<file path="src/rtl/idex_pipe_reg_if.sv">
// Decode-to-execute bundle: decode-stage fields in, ID/EX register contents and stall control out.
interface idex_pipe_reg_if;
   logic       dcd_valid;
   logic [2:0] op1_addr;
   logic [2:0] op2_addr;
   logic       uses_op1;
   logic       uses_op2;
   logic [7:0] op1_data;
   logic [7:0] op2_data;
   logic [2:0] dest_addr;
   logic       reg_wr_en;
   logic       load_true;
   logic       store_true;
   logic [3:0] alu_op;
   logic [7:0] imm;
   logic       flush;

   logic       ex_valid;
   logic [2:0] op1_addr_reg;
   logic [2:0] op2_addr_reg;
   logic [2:0] dest_addr_reg;
   logic [7:0] op1_data_reg;
   logic [7:0] op2_data_reg;
   logic [7:0] imm_reg;
   logic       reg_wr_en_reg;
   logic       load_true_reg;
   logic       store_true_reg;
   logic [3:0] alu_op_reg;
   logic       stall_ifid;
   logic [15:0] stall_cnt;

   modport slave (
      input  dcd_valid, op1_addr, op2_addr, uses_op1, uses_op2, op1_data, op2_data,
             dest_addr, reg_wr_en, load_true, store_true, alu_op, imm, flush,
      output ex_valid, op1_addr_reg, op2_addr_reg, dest_addr_reg, op1_data_reg,
             op2_data_reg, imm_reg, reg_wr_en_reg, load_true_reg, store_true_reg,
             alu_op_reg, stall_ifid, stall_cnt
   );

   modport master (
      output dcd_valid, op1_addr, op2_addr, uses_op1, uses_op2, op1_data, op2_data,
             dest_addr, reg_wr_en, load_true, store_true, alu_op, imm, flush,
      input  ex_valid, op1_addr_reg, op2_addr_reg, dest_addr_reg, op1_data_reg,
             op2_data_reg, imm_reg, reg_wr_en_reg, load_true_reg, store_true_reg,
             alu_op_reg, stall_ifid, stall_cnt
   );
endinterface

</file>
<file path="src/rtl/idex_pipe_reg.sv">
// ID/EX pipeline register with load-use stall/bubble insertion.
// Optional saturating stall counter enabled by defining IDEX_PERF_CNT_EN.
module idex_pipe_reg #(
   parameter int LOAD_STALL = 1
) (
   input  logic           clk,
   input  logic           rst,
   idex_pipe_reg_if.slave bus
);
   if (LOAD_STALL < 1 || LOAD_STALL > 3) begin : g_bad_load_stall
      $error("LOAD_STALL must be in 1..3");
   end

   // Down-counter preload: the RUN cycle that detects the hazard is the first bubble.
   localparam logic [1:0] REM_INIT = (LOAD_STALL > 1) ? 2'(LOAD_STALL - 2) : 2'd0;

   typedef enum logic {RUN, STALL} state_e;

   state_e     state_q;
   logic [1:0] rem_q;
   logic       ex_valid_q;
   logic [2:0] op1_addr_q, op2_addr_q, dest_addr_q;
   logic [7:0] op1_data_q, op2_data_q, imm_q;
   logic       reg_wr_en_q, load_true_q, store_true_q;
   logic [3:0] alu_op_q;
   logic       hazard;
   logic       stall_ifid;

   assign hazard = bus.dcd_valid & ex_valid_q & load_true_q & reg_wr_en_q &
                   ((bus.uses_op1 & (bus.op1_addr == dest_addr_q)) |
                    (bus.uses_op2 & (bus.op2_addr == dest_addr_q)));

   assign stall_ifid = ~bus.flush & ((state_q == STALL) | hazard);

   // NOTE: all state here uses non-blocking assignments so every register samples pre-edge values.
   always_ff @(posedge clk) begin
      if (rst) begin
         state_q      <= RUN;
         rem_q        <= 2'd0;
         ex_valid_q   <= 1'b0;
         op1_addr_q   <= 3'd0;
         op2_addr_q   <= 3'd0;
         dest_addr_q  <= 3'd0;
         op1_data_q   <= 8'd0;
         op2_data_q   <= 8'd0;
         imm_q        <= 8'd0;
         reg_wr_en_q  <= 1'b0;
         load_true_q  <= 1'b0;
         store_true_q <= 1'b0;
         alu_op_q     <= 4'd0;
      end else if (bus.flush) begin
         state_q      <= RUN;
         rem_q        <= 2'd0;
         ex_valid_q   <= 1'b0;
         reg_wr_en_q  <= 1'b0;
         load_true_q  <= 1'b0;
         store_true_q <= 1'b0;
      end else begin
         case (state_q)
            RUN: begin
               if (hazard) begin
                  ex_valid_q   <= 1'b0;
                  reg_wr_en_q  <= 1'b0;
                  load_true_q  <= 1'b0;
                  store_true_q <= 1'b0;
                  if (LOAD_STALL > 1) begin
                     rem_q   <= REM_INIT;
                     state_q <= STALL;
                  end
               end else begin
                  // An invalid decode slot still lands as a bubble with write controls cleared.
                  ex_valid_q   <= bus.dcd_valid;
                  op1_addr_q   <= bus.op1_addr;
                  op2_addr_q   <= bus.op2_addr;
                  dest_addr_q  <= bus.dest_addr;
                  op1_data_q   <= bus.op1_data;
                  op2_data_q   <= bus.op2_data;
                  imm_q        <= bus.imm;
                  reg_wr_en_q  <= bus.dcd_valid & bus.reg_wr_en;
                  load_true_q  <= bus.dcd_valid & bus.load_true;
                  store_true_q <= bus.dcd_valid & bus.store_true;
                  alu_op_q     <= bus.alu_op;
               end
            end
            STALL: begin
               ex_valid_q   <= 1'b0;
               reg_wr_en_q  <= 1'b0;
               load_true_q  <= 1'b0;
               store_true_q <= 1'b0;
               if (rem_q == 2'd0) state_q <= RUN;
               else               rem_q   <= rem_q - 2'd1;
            end
            default: state_q <= RUN;
         endcase
      end
   end

`ifdef IDEX_PERF_CNT_EN
   logic [15:0] stall_cnt_q, stall_cnt_d;

   always_comb begin
      stall_cnt_d = stall_cnt_q;
      if (stall_ifid && (stall_cnt_q != 16'hFFFF)) stall_cnt_d = stall_cnt_q + 16'd1;
   end

   always_ff @(posedge clk) begin
      if (rst) stall_cnt_q <= 16'd0;
      else     stall_cnt_q <= stall_cnt_d;
   end

   assign bus.stall_cnt = stall_cnt_q;
`else
   assign bus.stall_cnt = 16'h0000;
`endif

   assign bus.stall_ifid     = stall_ifid;
   assign bus.ex_valid       = ex_valid_q;
   assign bus.op1_addr_reg   = op1_addr_q;
   assign bus.op2_addr_reg   = op2_addr_q;
   assign bus.dest_addr_reg  = dest_addr_q;
   assign bus.op1_data_reg   = op1_data_q;
   assign bus.op2_data_reg   = op2_data_q;
   assign bus.imm_reg        = imm_q;
   assign bus.reg_wr_en_reg  = reg_wr_en_q;
   assign bus.load_true_reg  = load_true_q;
   assign bus.store_true_reg = store_true_q;
   assign bus.alu_op_reg     = alu_op_q;
endmodule

</file>
<file path="src/flat_wrapper.sv">
// flat-port wrapper written by rule: the top's interface ports become plain ports
module idex_pipe_reg_flat 
#(
   parameter int LOAD_STALL = 1
)
  (clk, rst, bus_dcd_valid, bus_op1_addr, bus_op2_addr, bus_uses_op1, bus_uses_op2, bus_op1_data, bus_op2_data, bus_dest_addr, bus_reg_wr_en, bus_load_true, bus_store_true, bus_alu_op, bus_imm, bus_flush, bus_ex_valid, bus_op1_addr_reg, bus_op2_addr_reg, bus_dest_addr_reg, bus_op1_data_reg, bus_op2_data_reg, bus_imm_reg, bus_reg_wr_en_reg, bus_load_true_reg, bus_store_true_reg, bus_alu_op_reg, bus_stall_ifid, bus_stall_cnt);
  idex_pipe_reg_if bus_i ();
  input  logic clk;
  input  logic rst;
  input wire logic [$bits(bus_i.dcd_valid)-1:0] bus_dcd_valid;
  input wire logic [$bits(bus_i.op1_addr)-1:0] bus_op1_addr;
  input wire logic [$bits(bus_i.op2_addr)-1:0] bus_op2_addr;
  input wire logic [$bits(bus_i.uses_op1)-1:0] bus_uses_op1;
  input wire logic [$bits(bus_i.uses_op2)-1:0] bus_uses_op2;
  input wire logic [$bits(bus_i.op1_data)-1:0] bus_op1_data;
  input wire logic [$bits(bus_i.op2_data)-1:0] bus_op2_data;
  input wire logic [$bits(bus_i.dest_addr)-1:0] bus_dest_addr;
  input wire logic [$bits(bus_i.reg_wr_en)-1:0] bus_reg_wr_en;
  input wire logic [$bits(bus_i.load_true)-1:0] bus_load_true;
  input wire logic [$bits(bus_i.store_true)-1:0] bus_store_true;
  input wire logic [$bits(bus_i.alu_op)-1:0] bus_alu_op;
  input wire logic [$bits(bus_i.imm)-1:0] bus_imm;
  input wire logic [$bits(bus_i.flush)-1:0] bus_flush;
  output wire logic [$bits(bus_i.ex_valid)-1:0] bus_ex_valid;
  output wire logic [$bits(bus_i.op1_addr_reg)-1:0] bus_op1_addr_reg;
  output wire logic [$bits(bus_i.op2_addr_reg)-1:0] bus_op2_addr_reg;
  output wire logic [$bits(bus_i.dest_addr_reg)-1:0] bus_dest_addr_reg;
  output wire logic [$bits(bus_i.op1_data_reg)-1:0] bus_op1_data_reg;
  output wire logic [$bits(bus_i.op2_data_reg)-1:0] bus_op2_data_reg;
  output wire logic [$bits(bus_i.imm_reg)-1:0] bus_imm_reg;
  output wire logic [$bits(bus_i.reg_wr_en_reg)-1:0] bus_reg_wr_en_reg;
  output wire logic [$bits(bus_i.load_true_reg)-1:0] bus_load_true_reg;
  output wire logic [$bits(bus_i.store_true_reg)-1:0] bus_store_true_reg;
  output wire logic [$bits(bus_i.alu_op_reg)-1:0] bus_alu_op_reg;
  output wire logic [$bits(bus_i.stall_ifid)-1:0] bus_stall_ifid;
  output wire logic [$bits(bus_i.stall_cnt)-1:0] bus_stall_cnt;
  assign bus_i.dcd_valid = bus_dcd_valid;
  assign bus_i.op1_addr = bus_op1_addr;
  assign bus_i.op2_addr = bus_op2_addr;
  assign bus_i.uses_op1 = bus_uses_op1;
  assign bus_i.uses_op2 = bus_uses_op2;
  assign bus_i.op1_data = bus_op1_data;
  assign bus_i.op2_data = bus_op2_data;
  assign bus_i.dest_addr = bus_dest_addr;
  assign bus_i.reg_wr_en = bus_reg_wr_en;
  assign bus_i.load_true = bus_load_true;
  assign bus_i.store_true = bus_store_true;
  assign bus_i.alu_op = bus_alu_op;
  assign bus_i.imm = bus_imm;
  assign bus_i.flush = bus_flush;
  assign bus_ex_valid = bus_i.ex_valid;
  assign bus_op1_addr_reg = bus_i.op1_addr_reg;
  assign bus_op2_addr_reg = bus_i.op2_addr_reg;
  assign bus_dest_addr_reg = bus_i.dest_addr_reg;
  assign bus_op1_data_reg = bus_i.op1_data_reg;
  assign bus_op2_data_reg = bus_i.op2_data_reg;
  assign bus_imm_reg = bus_i.imm_reg;
  assign bus_reg_wr_en_reg = bus_i.reg_wr_en_reg;
  assign bus_load_true_reg = bus_i.load_true_reg;
  assign bus_store_true_reg = bus_i.store_true_reg;
  assign bus_alu_op_reg = bus_i.alu_op_reg;
  assign bus_stall_ifid = bus_i.stall_ifid;
  assign bus_stall_cnt = bus_i.stall_cnt;
  idex_pipe_reg #(.LOAD_STALL(LOAD_STALL)) u_core (.clk(clk), .rst(rst), .bus(bus_i));
endmodule
</file>
<file path="config.mk">
export PLATFORM = asap7
export DESIGN_NAME = idex_pipe_reg_flat
export DESIGN_NICKNAME = d
export VERILOG_FILES = /design/src/rtl/idex_pipe_reg_if.sv /design/src/rtl/idex_pipe_reg.sv /design/src/flat_wrapper.sv
export SDC_FILE = /design/constraint.sdc
export NUM_CORES = 1
export LEC_CHECK = 0
export BUFFER_PORTS_ARGS = -buffer_cell BUFx2_ASAP7_75t_R
export CAP_MARGIN = 20
export CORE_MARGIN = 1
export CORE_UTILIZATION = 44
export CORNER = WC
export DETAILED_ROUTE_END_ITERATION = 7
export PLACE_DENSITY = 0.74
export REMOVE_ABC_BUFFERS = 1
export SYNTH_ARGS = -nofsm -noshare
export SYNTH_HDL_FRONTEND = slang
export SYNTH_SLANG_ARGS = --single-unit
</file>
<file path="constraint.sdc">
# times in ps, capacitances in fF
create_clock -name clk -period 385 [get_ports clk]
set_input_delay 19.25 -clock clk [delete_from_list [all_inputs] [get_ports clk]]
set_output_delay 19.25 -clock clk [all_outputs]
set_load 5 [all_outputs]
</file>
==> flow_metrics.py, run 1 <==
metrics = {
    "power": {
        "peakVddDrop_mv": 1.913,
        "totalPowerFinal_mw": 0.2449,
        "p_leak_nw": 508.9,
        "cellPowerDensity_nw_per_um2": 5862,
    },
    "timing": {
        "slew_headroom": 0.5071,
        "hold_violations": 0,
        "whs_ps": 3.936,
        "setup_slack_ps": -37.99,
        "max_freq_ghz": 2.364,
        "finClkSkew_ps": 8.076,
        "finalCritPeriodShare": 1.099,
        "min_period_ps": 423.0,
        "rsz0062_at_grt": "yes",
        "setup_violations": 41,
        "drv_slew": 0,
        "worstMarginPinSlew_ps": 157.7,
    },
    "clock_network": {
        "clockBufferDepth": 2,
        "cts_max_level": 2,
        "clock_latency_ps": 81,
        "cts.clk_slew.worst_paths_ps": 62,
        "cts_tree": "built",
        "cts.sinks": 44,
        "cts_made_buffers": 5,
        "cts-root-buf": "BUFx2",
    },
    "drt": {
        "drc": 0,
        "drt-initial-drc-count": 41,
        "wl_per_cell_um": 1.563,
        "drt-pass1-iter-count": 3,
        "drt-m2-wl_um": 247,
        "vias": 2466,
        "post_drt_via_cell_ratio": 5.529,
        "wl_m4_um": 76,
        "ant_nets": 0,
        "routed_wirelength_um": 697,
        "wl_m3_um": 322,
    },
    "critical_path": {
        "cp.required_ps": 444,
        "start_kind": "flip-flop",
        "cp.arrival_ps": 482,
        "endpoint_kind": "flip-flop",
        "path_class": "reg -> reg",
        "reg2reg_depth": 7,
        "cp_max_fo": 14,
    },
    "synthesis": {
        "syn-cell-area_um2": 31.16,
        "synthTopCellsByArea": "DFFHQNx1 (41%), OA211x2 (15%), BUFx2 (14%)",
        "netlist_instances": 258,
        "synth_commonest_cells": "BUFx2 (59), INVx1 (46), DFFHQNx1 (44), OA211x2 (39), AO21x1 (37)",
        "yosysTopAreaCell": "DFFHQNx1",
        "ys.flop_type": "DFFHQNx1",
        "syn_avg_cell_area_um2": 0.1208,
        "ys_seq_area_frac": 0.4118,
        "synth_top_area_share": 0.4118,
        "synth-async-reset-ratio": 0,
        "ys_warn_count": 1,
        "yosysUniqueCellTypes": 18,
        "synth_seq_cells": 44,
        "synth_most_common_cell": "BUFx2",
    },
    "cells_and_area": {
        "diodes": 0,
        "area_growth_pct": 34.07,
        "finalInstanceArea_um2": 41.77,
        "drive_gt1_frac": 0.6114,
        "n_fill_cell": 347,
        "final_nets": 431,
        "stdcell_count": 446,
    },
    "global_routing": {
        "grt_pass1_vias": 2479,
        "grt_max_degree": 38,
        "gr-usage-all-layers": 0.07505,
        "grt_pass1_wl_um": 1055,
        "overflow": 0,
    },
    "placement": {
        "port_buffers": 87,
        "place.gp.congestion": 0.5013,
        "post-place-ws_ps": -3.720,
        "dp_cells": 362,
        "hpwl_um": 460.7,
        "dpl_cell_area_um2": 35.08,
    },
    "floorplan": {
        "io_pins": 104,
        "fp.dieArea_um2": 108.5,
        "rows": 30,
        "start_util": 0.4596,
        "die_w_um": 10.42,
        "die_h_um": 10.42,
        "core_area_um2": 67.80,
    },
    "run": {
        "cap_violations": 0,
    },
    "worst_hold_path": {
        "hold_path_class": "in -> reg",
        "holdPathStages": 3,
    },
    "run_status": {
        "outcome": "finished, violations left",
        "failed_checks": "negative setup slack",
    },
}
layer usage:
layer / vias to the layer above / GRT usage / part of all wire
M1: 1021 / - / -
M2: 1227 / 0.1485 / 0.35
M3: 159 / 0.1452 / 0.46
M4: 59 / 0.03732 / 0.11
M5: 0 / 0.03805 / 0.073
M6: 0 / 0 / 0
M7: - / 0 / 0
layout by cell type (no fill, tap or decap):
| master | instances |
|---|---|
| INVx1 | 46 |
| TIELOx1 | 16 |
| NOR2x1 | 1 |
| AND3x1 | 1 |
| OA211x2 | 39 |
| AO21x1 | 37 |
| BUFx10 | 2 |
| BUFx2 | 169 |
| BUFx3 | 4 |
| BUFx6f | 7 |
| NAND2x2 | 1 |
| AND4x2 | 1 |
| AND4x1 | 3 |
| XOR2x2 | 6 |
| AOI21x1 | 1 |
| OAI21x1 | 1 |
| OA21x2 | 1 |
| OR2x2 | 1 |
| DFFHQNx1 | 44 |
| AND2x2 | 4 |
| BUFx4f | 1 |
per-stage QoR:
stage	utilization	TNS [ps]
detailed placement	0.5174	-10.81
CTS	0.5877	-1251
global placement	0.5174	0
floorplan	-	-5911
finish	0.6161	-1312
global route	0.6161	-1689
power by group:
group          internal [mW]  switching (mW)  leakage [nW]  total [mW]
logic                 0.0323          0.0334           370      0.0660
registers              0.112         0.00202           124       0.114
clock network         0.0312          0.0334          15.1      0.0646
repair_timing:
| item | 4_1_cts | 5_1_grt |
|---|---|---|
| gates cloned | 2 | 1 |
| hold buffers | 47 | 23 |
| gates resized for setup | 6 | 5 |
| setup endpoints to repair | 33 | 42 |
| setup buffers | 2 | 1 |
| pin swaps | 3 | 3 |
| hold endpoints to repair | 42 | 23 |
final cells by class:
| cell class | count | area (um^2) | area share |
|---|---|---|---|
| Tie cell | 16 | 0.6998 | 0.01675 |
| Sequential cell | 44 | 12.83 | 0.3072 |
| Multi-Input combinational cell | 97 | 10.26 | 0.2457 |
| Inverter | 46 | 2.012 | 0.04817 |
| Clock buffer | 8 | 0.8894 | 0.02129 |
| Timing Repair Buffer | 175 | 13.33 | 0.3190 |
| Tap cell | 60 | 1.750 | 0.04188 |
worst max-delay path, cell delays in order, from the launching register on:
cell and delay (ps):
DFFHQNx1 104, XOR2x2 59, AND4x1 50, OAI21x1 22, BUFx2 44, NAND2x2 35
BUFx6f 43, OA211x2 41
kinds of logic (layout without fill, tap and decap cells):
group | count (synthesis) | count (layout) | share of synthesized area
DFF | 44 | 44 | 0.4118
buffers and inverters | 116 | 229 | 0.2578
other | 1 | 16 | 0.001404
AOI/OAI and AO/OA | 79 | 79 | 0.2606
and+or+nand+nor | 12 | 12 | 0.03744
xor gates and xnor gates | 6 | 6 | 0.03088
worst paths after layout:
kind / endpoint / startpoint / slack (ps)
hold / removal: u_core.bus.op1_data_reg[3] / bus_op1_data[3] / 4
hold reg to reg: u_core.state_q / u_core.rem_q[1] / 116
setup reg to reg: u_core.bus.op1_data_reg[6] / u_core.bus.dest_addr_reg[2] / -38
setup / recovery: u_core.bus.op1_data_reg[6] / u_core.bus.dest_addr_reg[2] / -38
No activity file was read; power rests on OpenSTA's default activity.
==> run 2: changes to the inputs <==
SKIP_CTS_REPAIR_TIMING = 1   (was not set)
TNS_END_PERCENT = 1   (was not set)
==> run 2 against run 1 <==
Against the previous run:
- the run still ends with negative setup slack unresolved
- largest power group unchanged
- count of clock-buffer cells in the layout is the same
- clock power shrank 0.6%
- critical endpoint is now bus_stall_ifid
- combinational power about the same
- routed wire length fell by 5.0%
- via count increased by 0.24%
- maximum frequency is 0.67% lower
- cell count decreased by 0.22%
- setup slack worse by 2.9 ps
- non-clock buffer count fell by 1
- critical path type is now reg -> out
- sequential power is essentially flat
- first-iteration DRC count unchanged
==> flow_metrics.py, run 2 (synthesis results as in run 1) <==
metrics = {
    "clock_network": {
        "cts.sinks": 44,
        "cts-root-buf": "BUFx2",
        "clock_latency_ps": 81,
        "cts_made_buffers": 5,
        "clockBufferDepth": 2,
        "cts.clk_slew.worst_paths_ps": 62,
        "cts_max_level": 2,
        "cts_tree": "built",
    },
    "cells_and_area": {
        "final-seq-area_um2": 12.83,
        "drive_gt1_frac": 0.6078,
        "final_nets": 430,
        "diodes": 0,
        "n_fill_cell": 356,
        "final_cell_mix": "BUFx2 (172), INVx1 (46), DFFHQNx1 (44)",
        "area_growth_pct": 33.41,
        "final_common_cell": "BUFx2",
        "multiInputGateArea_um2": 10.25,
    },
    "drt": {
        "vias": 2472,
        "drc": 0,
        "routed_wirelength_um": 662,
        "wl_per_cell_um": 1.488,
        "drt-pass1-iter-count": 3,
        "post_drt_via_cell_ratio": 5.555,
        "drt-initial-drc-count": 41,
        "ant_nets": 0,
    },
    "power": {
        "p_leak_nw": 501.7,
        "cellPowerDensity_nw_per_um2": 5876,
        "peakVddDrop_mv": 1.978,
    },
    "timing": {
        "min_period_ps": 425.9,
        "worstMarginPinSlew_ps": 162.4,
        "setup_slack_ps": -40.86,
        "hold_violations": 0,
        "finClkSkew_ps": 8.453,
        "setup_violations": 38,
        "max_freq_ghz": 2.348,
        "setup_tns_ps": -1109,
        "rsz0062_at_grt": "yes",
        "finalCritPeriodShare": 1.106,
        "slew_headroom": 0.4924,
        "whs_ps": 1.546,
        "drv_slew": 0,
    },
    "floorplan": {
        "core_area_um2": 67.80,
        "die_w_um": 10.42,
        "die_h_um": 10.42,
        "io_pins": 104,
        "rows": 30,
        "fp.dieArea_um2": 108.5,
        "start_util": 0.4596,
    },
    "critical_path": {
        "cp_slowest_stage_delay_ps": 104,
        "cp.required_ps": 366,
        "path_class": "reg -> out",
        "slowest_stage": "DFFHQNx1",
        "start_kind": "flip-flop",
        "endpoint_kind": "primary output",
        "worst-path-buf-inv": 2,
        "cp.arrival_ps": 407,
        "worstPathCellList": "XOR2x2, AND4x1, OAI21x1, BUFx6f, AOI21x1, BUFx3",
        "crit_family": "flip-flops",
        "cp_max_fo": 3,
    },
    "global_routing": {
        "grt_max_degree": 38,
        "overflow": 0,
        "gr-usage-all-layers": 0.06802,
        "grt_pass1_vias": 2240,
        "grt_pass1_wl_um": 953,
    },
    "run_status": {
        "failed_checks": "negative setup slack",
        "outcome": "finished, violations left",
    },
    "placement": {
        "hpwl_um": 460.7,
        "post-place-ws_ps": -3.720,
        "port_buffers": 87,
        "place.gp.congestion": 0.5013,
    },
    "worst_hold_path": {
        "hold_path_class": "in -> reg",
    },
    "run": {
        "cap_violations": 0,
    },
}
-- run 2: cell types whose count changed in the layout (fill, tap and decap cells not counted), sizes merged --
cell / before / now
BUF: 183 / 182
-- run 2: cell type report --
class / instances / share of cell area
inverters: 46 / 0.04840
repair buffers: 174 / 0.3160
tie cells: 16 / 0.01684
multi-input cells: 97 / 0.2466
clock buffers: 8 / 0.02140
flip-flops and latches: 44 / 0.3087
well taps: 60 / 0.04209
-- run 2: metal layers --
layer | wire length (um) | vias to the layer above | GRT usage
M1 | - | 1019 | -
M2 | 252 | 1240 | 0.1341
M3 | 293 | 156 | 0.1224
M4 | 66 | 57 | 0.03880
M5 | 49 | 0 | 0.04228
M6 | 0 | 0 | 0
M7 | 0 | - | 0
-- run 2: worst paths after layout --
check	start	endpoint	slack (ps)	cells past startpoint
min	bus_flush	u_core.rem_q[0]	2	4
max reg2reg	u_core.bus.dest_addr_reg[2]	u_core.bus.op2_data_reg[4]	-33	7
min reg2reg	u_core.rem_q[1]	u_core.state_q	115	2
max	u_core.bus.dest_addr_reg[2]	bus_stall_ifid	-41	6
-- run 2: report_power, final --
group          switching (mW)  internal (mW)  leakage, nW
clock                  0.0330         0.0312         15.1
sequential            0.00205          0.112          124
combinational          0.0332         0.0322          363
-- run 2: worst min-delay path: cells and delay by family --
family          cells  cell delay [ps]
buf+inv             2               39
compound gates      1               28
simple gates        1               28
-- run 2: per-stage QoR --
stage | util | instance area, um^2 | power [mW] | cells
floorplan | - | 25.79 | 0.1565 | 203
global placement | 0.5174 | 35.08 | 0.1739 | 362
detailed placement | 0.5174 | 35.08 | 0.1742 | 362
CTS | 0.5305 | 35.97 | 0.2357 | 370
global route | 0.6131 | 41.57 | 0.2510 | 445
finish | 0.6131 | 41.57 | 0.2443 | 445
==> run 3: changes to the inputs <==
CELL_PAD_IN_SITES_DETAIL_PLACEMENT = 0   (was not set)
CELL_PAD_IN_SITES_GLOBAL_PLACEMENT = 2   (was not set)
CORE_UTILIZATION = 26   (was 44)
HOLD_SLACK_MARGIN = 10.0   (was not set)
==> run 3 against run 2 <==
Against the previous run:
- the run still ends with negative setup slack unresolved
- routed wire length is 7.4% higher
- critical path type unchanged
- largest power group unchanged
- register-to-register slack better by 7 ps
- sequential power hardly changed
- sequential share of layout area is 0.79 points lower
==> flow_metrics.py, run 3 (synthesis results as in run 1) <==
metrics = {
    "drt": {
        "wl_per_cell_um": 1.503,
        "routed_wirelength_um": 711,
        "drc": 0,
        "post_drt_via_cell_ratio": 5.266,
        "ant_nets": 0,
        "drt-initial-drc-count": 48,
        "drt-pass1-iter-count": 3,
        "vias": 2491,
    },
    "global_routing": {
        "grtUsagem2": 0.1108,
        "gr-usage-all-layers": 0.04893,
        "grt_pass1_wl_um": 1030,
        "grt_pass1_vias": 2152,
        "m4_usage": 0.02919,
        "grt_max_degree": 27,
        "top_usage_layer": "M2",
        "grt_use_m3": 0.08252,
        "overflow": 0,
    },
    "power": {
        "peakVddDrop_mv": 1.726,
        "p_leak_nw": 509.2,
        "totalPowerFinal_mw": 0.2434,
        "cellPowerDensity_nw_per_um2": 5705,
    },
    "clock_network": {
        "cts_max_level": 2,
        "cts.sinks": 44,
        "cts_made_buffers": 5,
        "cts-root-buf": "BUFx4",
        "cts_tree": "built",
        "cts.clk_slew.worst_paths_ps": 37,
        "clockBufferDepth": 2,
        "clock_latency_ps": 82,
    },
    "timing": {
        "drv_slew": 0,
        "rsz0062_at_grt": "yes",
        "finalCritPeriodShare": 1.102,
        "setup_violations": 38,
        "min_period_ps": 424.2,
        "max_freq_ghz": 2.357,
        "hold_violations": 0,
        "setup_slack_ps": -39.20,
        "finClkSkew_ps": 4.298,
        "slew_headroom": 0.6312,
        "worstMarginPinSlew_ps": 118.0,
    },
    "cells_and_area": {
        "multiInputGateArea_um2": 10.25,
        "final_cell_mix": "BUFx2 (176), INVx1 (46), DFFHQNx1 (44)",
        "drive_gt1_frac": 0.6158,
        "n_fill_cell": 611,
        "diodes": 0,
        "finalInstanceArea_um2": 42.66,
        "area_growth_pct": 36.92,
        "final_nets": 439,
        "final_common_cell": "BUFx2",
        "final-seq-area_um2": 12.83,
        "stdcell_count": 473,
        "fin_util": 0.3621,
    },
    "floorplan": {
        "rows": 40,
        "start_util": 0.2645,
        "core_area_um2": 117.8,
        "die_h_um": 12.95,
        "fp.dieArea_um2": 167.6,
        "io_pins": 104,
        "die_w_um": 12.95,
    },
    "run_status": {
        "failed_checks": "negative setup slack",
        "outcome": "finished, violations left",
    },
    "run": {
        "cap_violations": 0,
    },
    "worst_hold_path": {
        "hold_path_class": "in -> reg",
    },
    "placement": {
        "hpwl_um": 516.6,
        "place.gp.congestion": 0.5074,
        "dpl_cell_area_um2": 35.87,
        "dp_cells": 384,
        "port_buffers": 87,
        "post-place-ws_ps": -8.000,
    },
    "critical_path": {
        "path_class": "reg -> out",
        "cp.required_ps": 366,
        "endpoint_kind": "primary output",
        "cp_max_fo": 5,
        "cp.arrival_ps": 405,
        "start_kind": "flip-flop",
    },
}
-- run 3: per-stage QoR --
| step | hold slack [ps] | setup TNS (ps) |
|---|---|---|
| 2_1_floorplan | 29.71 | -5911 |
| 3_3_place_gp | 56.35 | -4.834 |
| 3_5_place_dp | 56.26 | -23.50 |
| 4_1_cts | -38.14 | -124.3 |
| 5_1_grt | 10.11 | -1225 |
| 6_report | 10.76 | -642.9 |
-- run 3: path summary, 6_finish.rpt --
kind | start | end | slack [ps] | depth (start not counted)
worst max register to register | u_core.bus.dest_addr_reg[0] | u_core.bus.op2_data_reg[1] | -26 | 7
worst min register to register | u_core.rem_q[1] | u_core.state_q | 114 | 2
worst max-delay path | u_core.bus.dest_addr_reg[0] | bus_stall_ifid | -39 | 6
worst min-delay path | bus_imm[2] | u_core.bus.imm_reg[2] | 11 | 3
-- run 3: metal layers --
layer | vias up | routed length [um]
M1 | 1036 | -
M2 | 1251 | 285
M3 | 152 | 292
M4 | 52 | 88
M5 | 0 | 44
M6 | 0 | 0
M7 | - | 0
-- run 3: final cells by class --
| type | instances | share of cell area |
|---|---|---|
| tie | 16 | 0.01640 |
| sequential | 44 | 0.3008 |
| timing repair buffer | 183 | 0.3223 |
| tap | 80 | 0.05468 |
| clock buffer | 7 | 0.01846 |
| multi-input combinational | 97 | 0.2403 |
| inverter | 46 | 0.04716 |
-- run 3: power by group --
part	switching, mW	internal [mW]	total, mW
combinational	0.0334	0.0327	0.0665
sequential	0.00197	0.112	0.114
clock	0.0335	0.0289	0.0624
-- run 3: critical path, stage by stage (launching register included) --
cell	delay, ps
DFFHQNx1	100
XOR2x2	58
AND4x1	47
OAI21x1	26
BUFx6f	36
AOI21x1	17
BUFx3	37
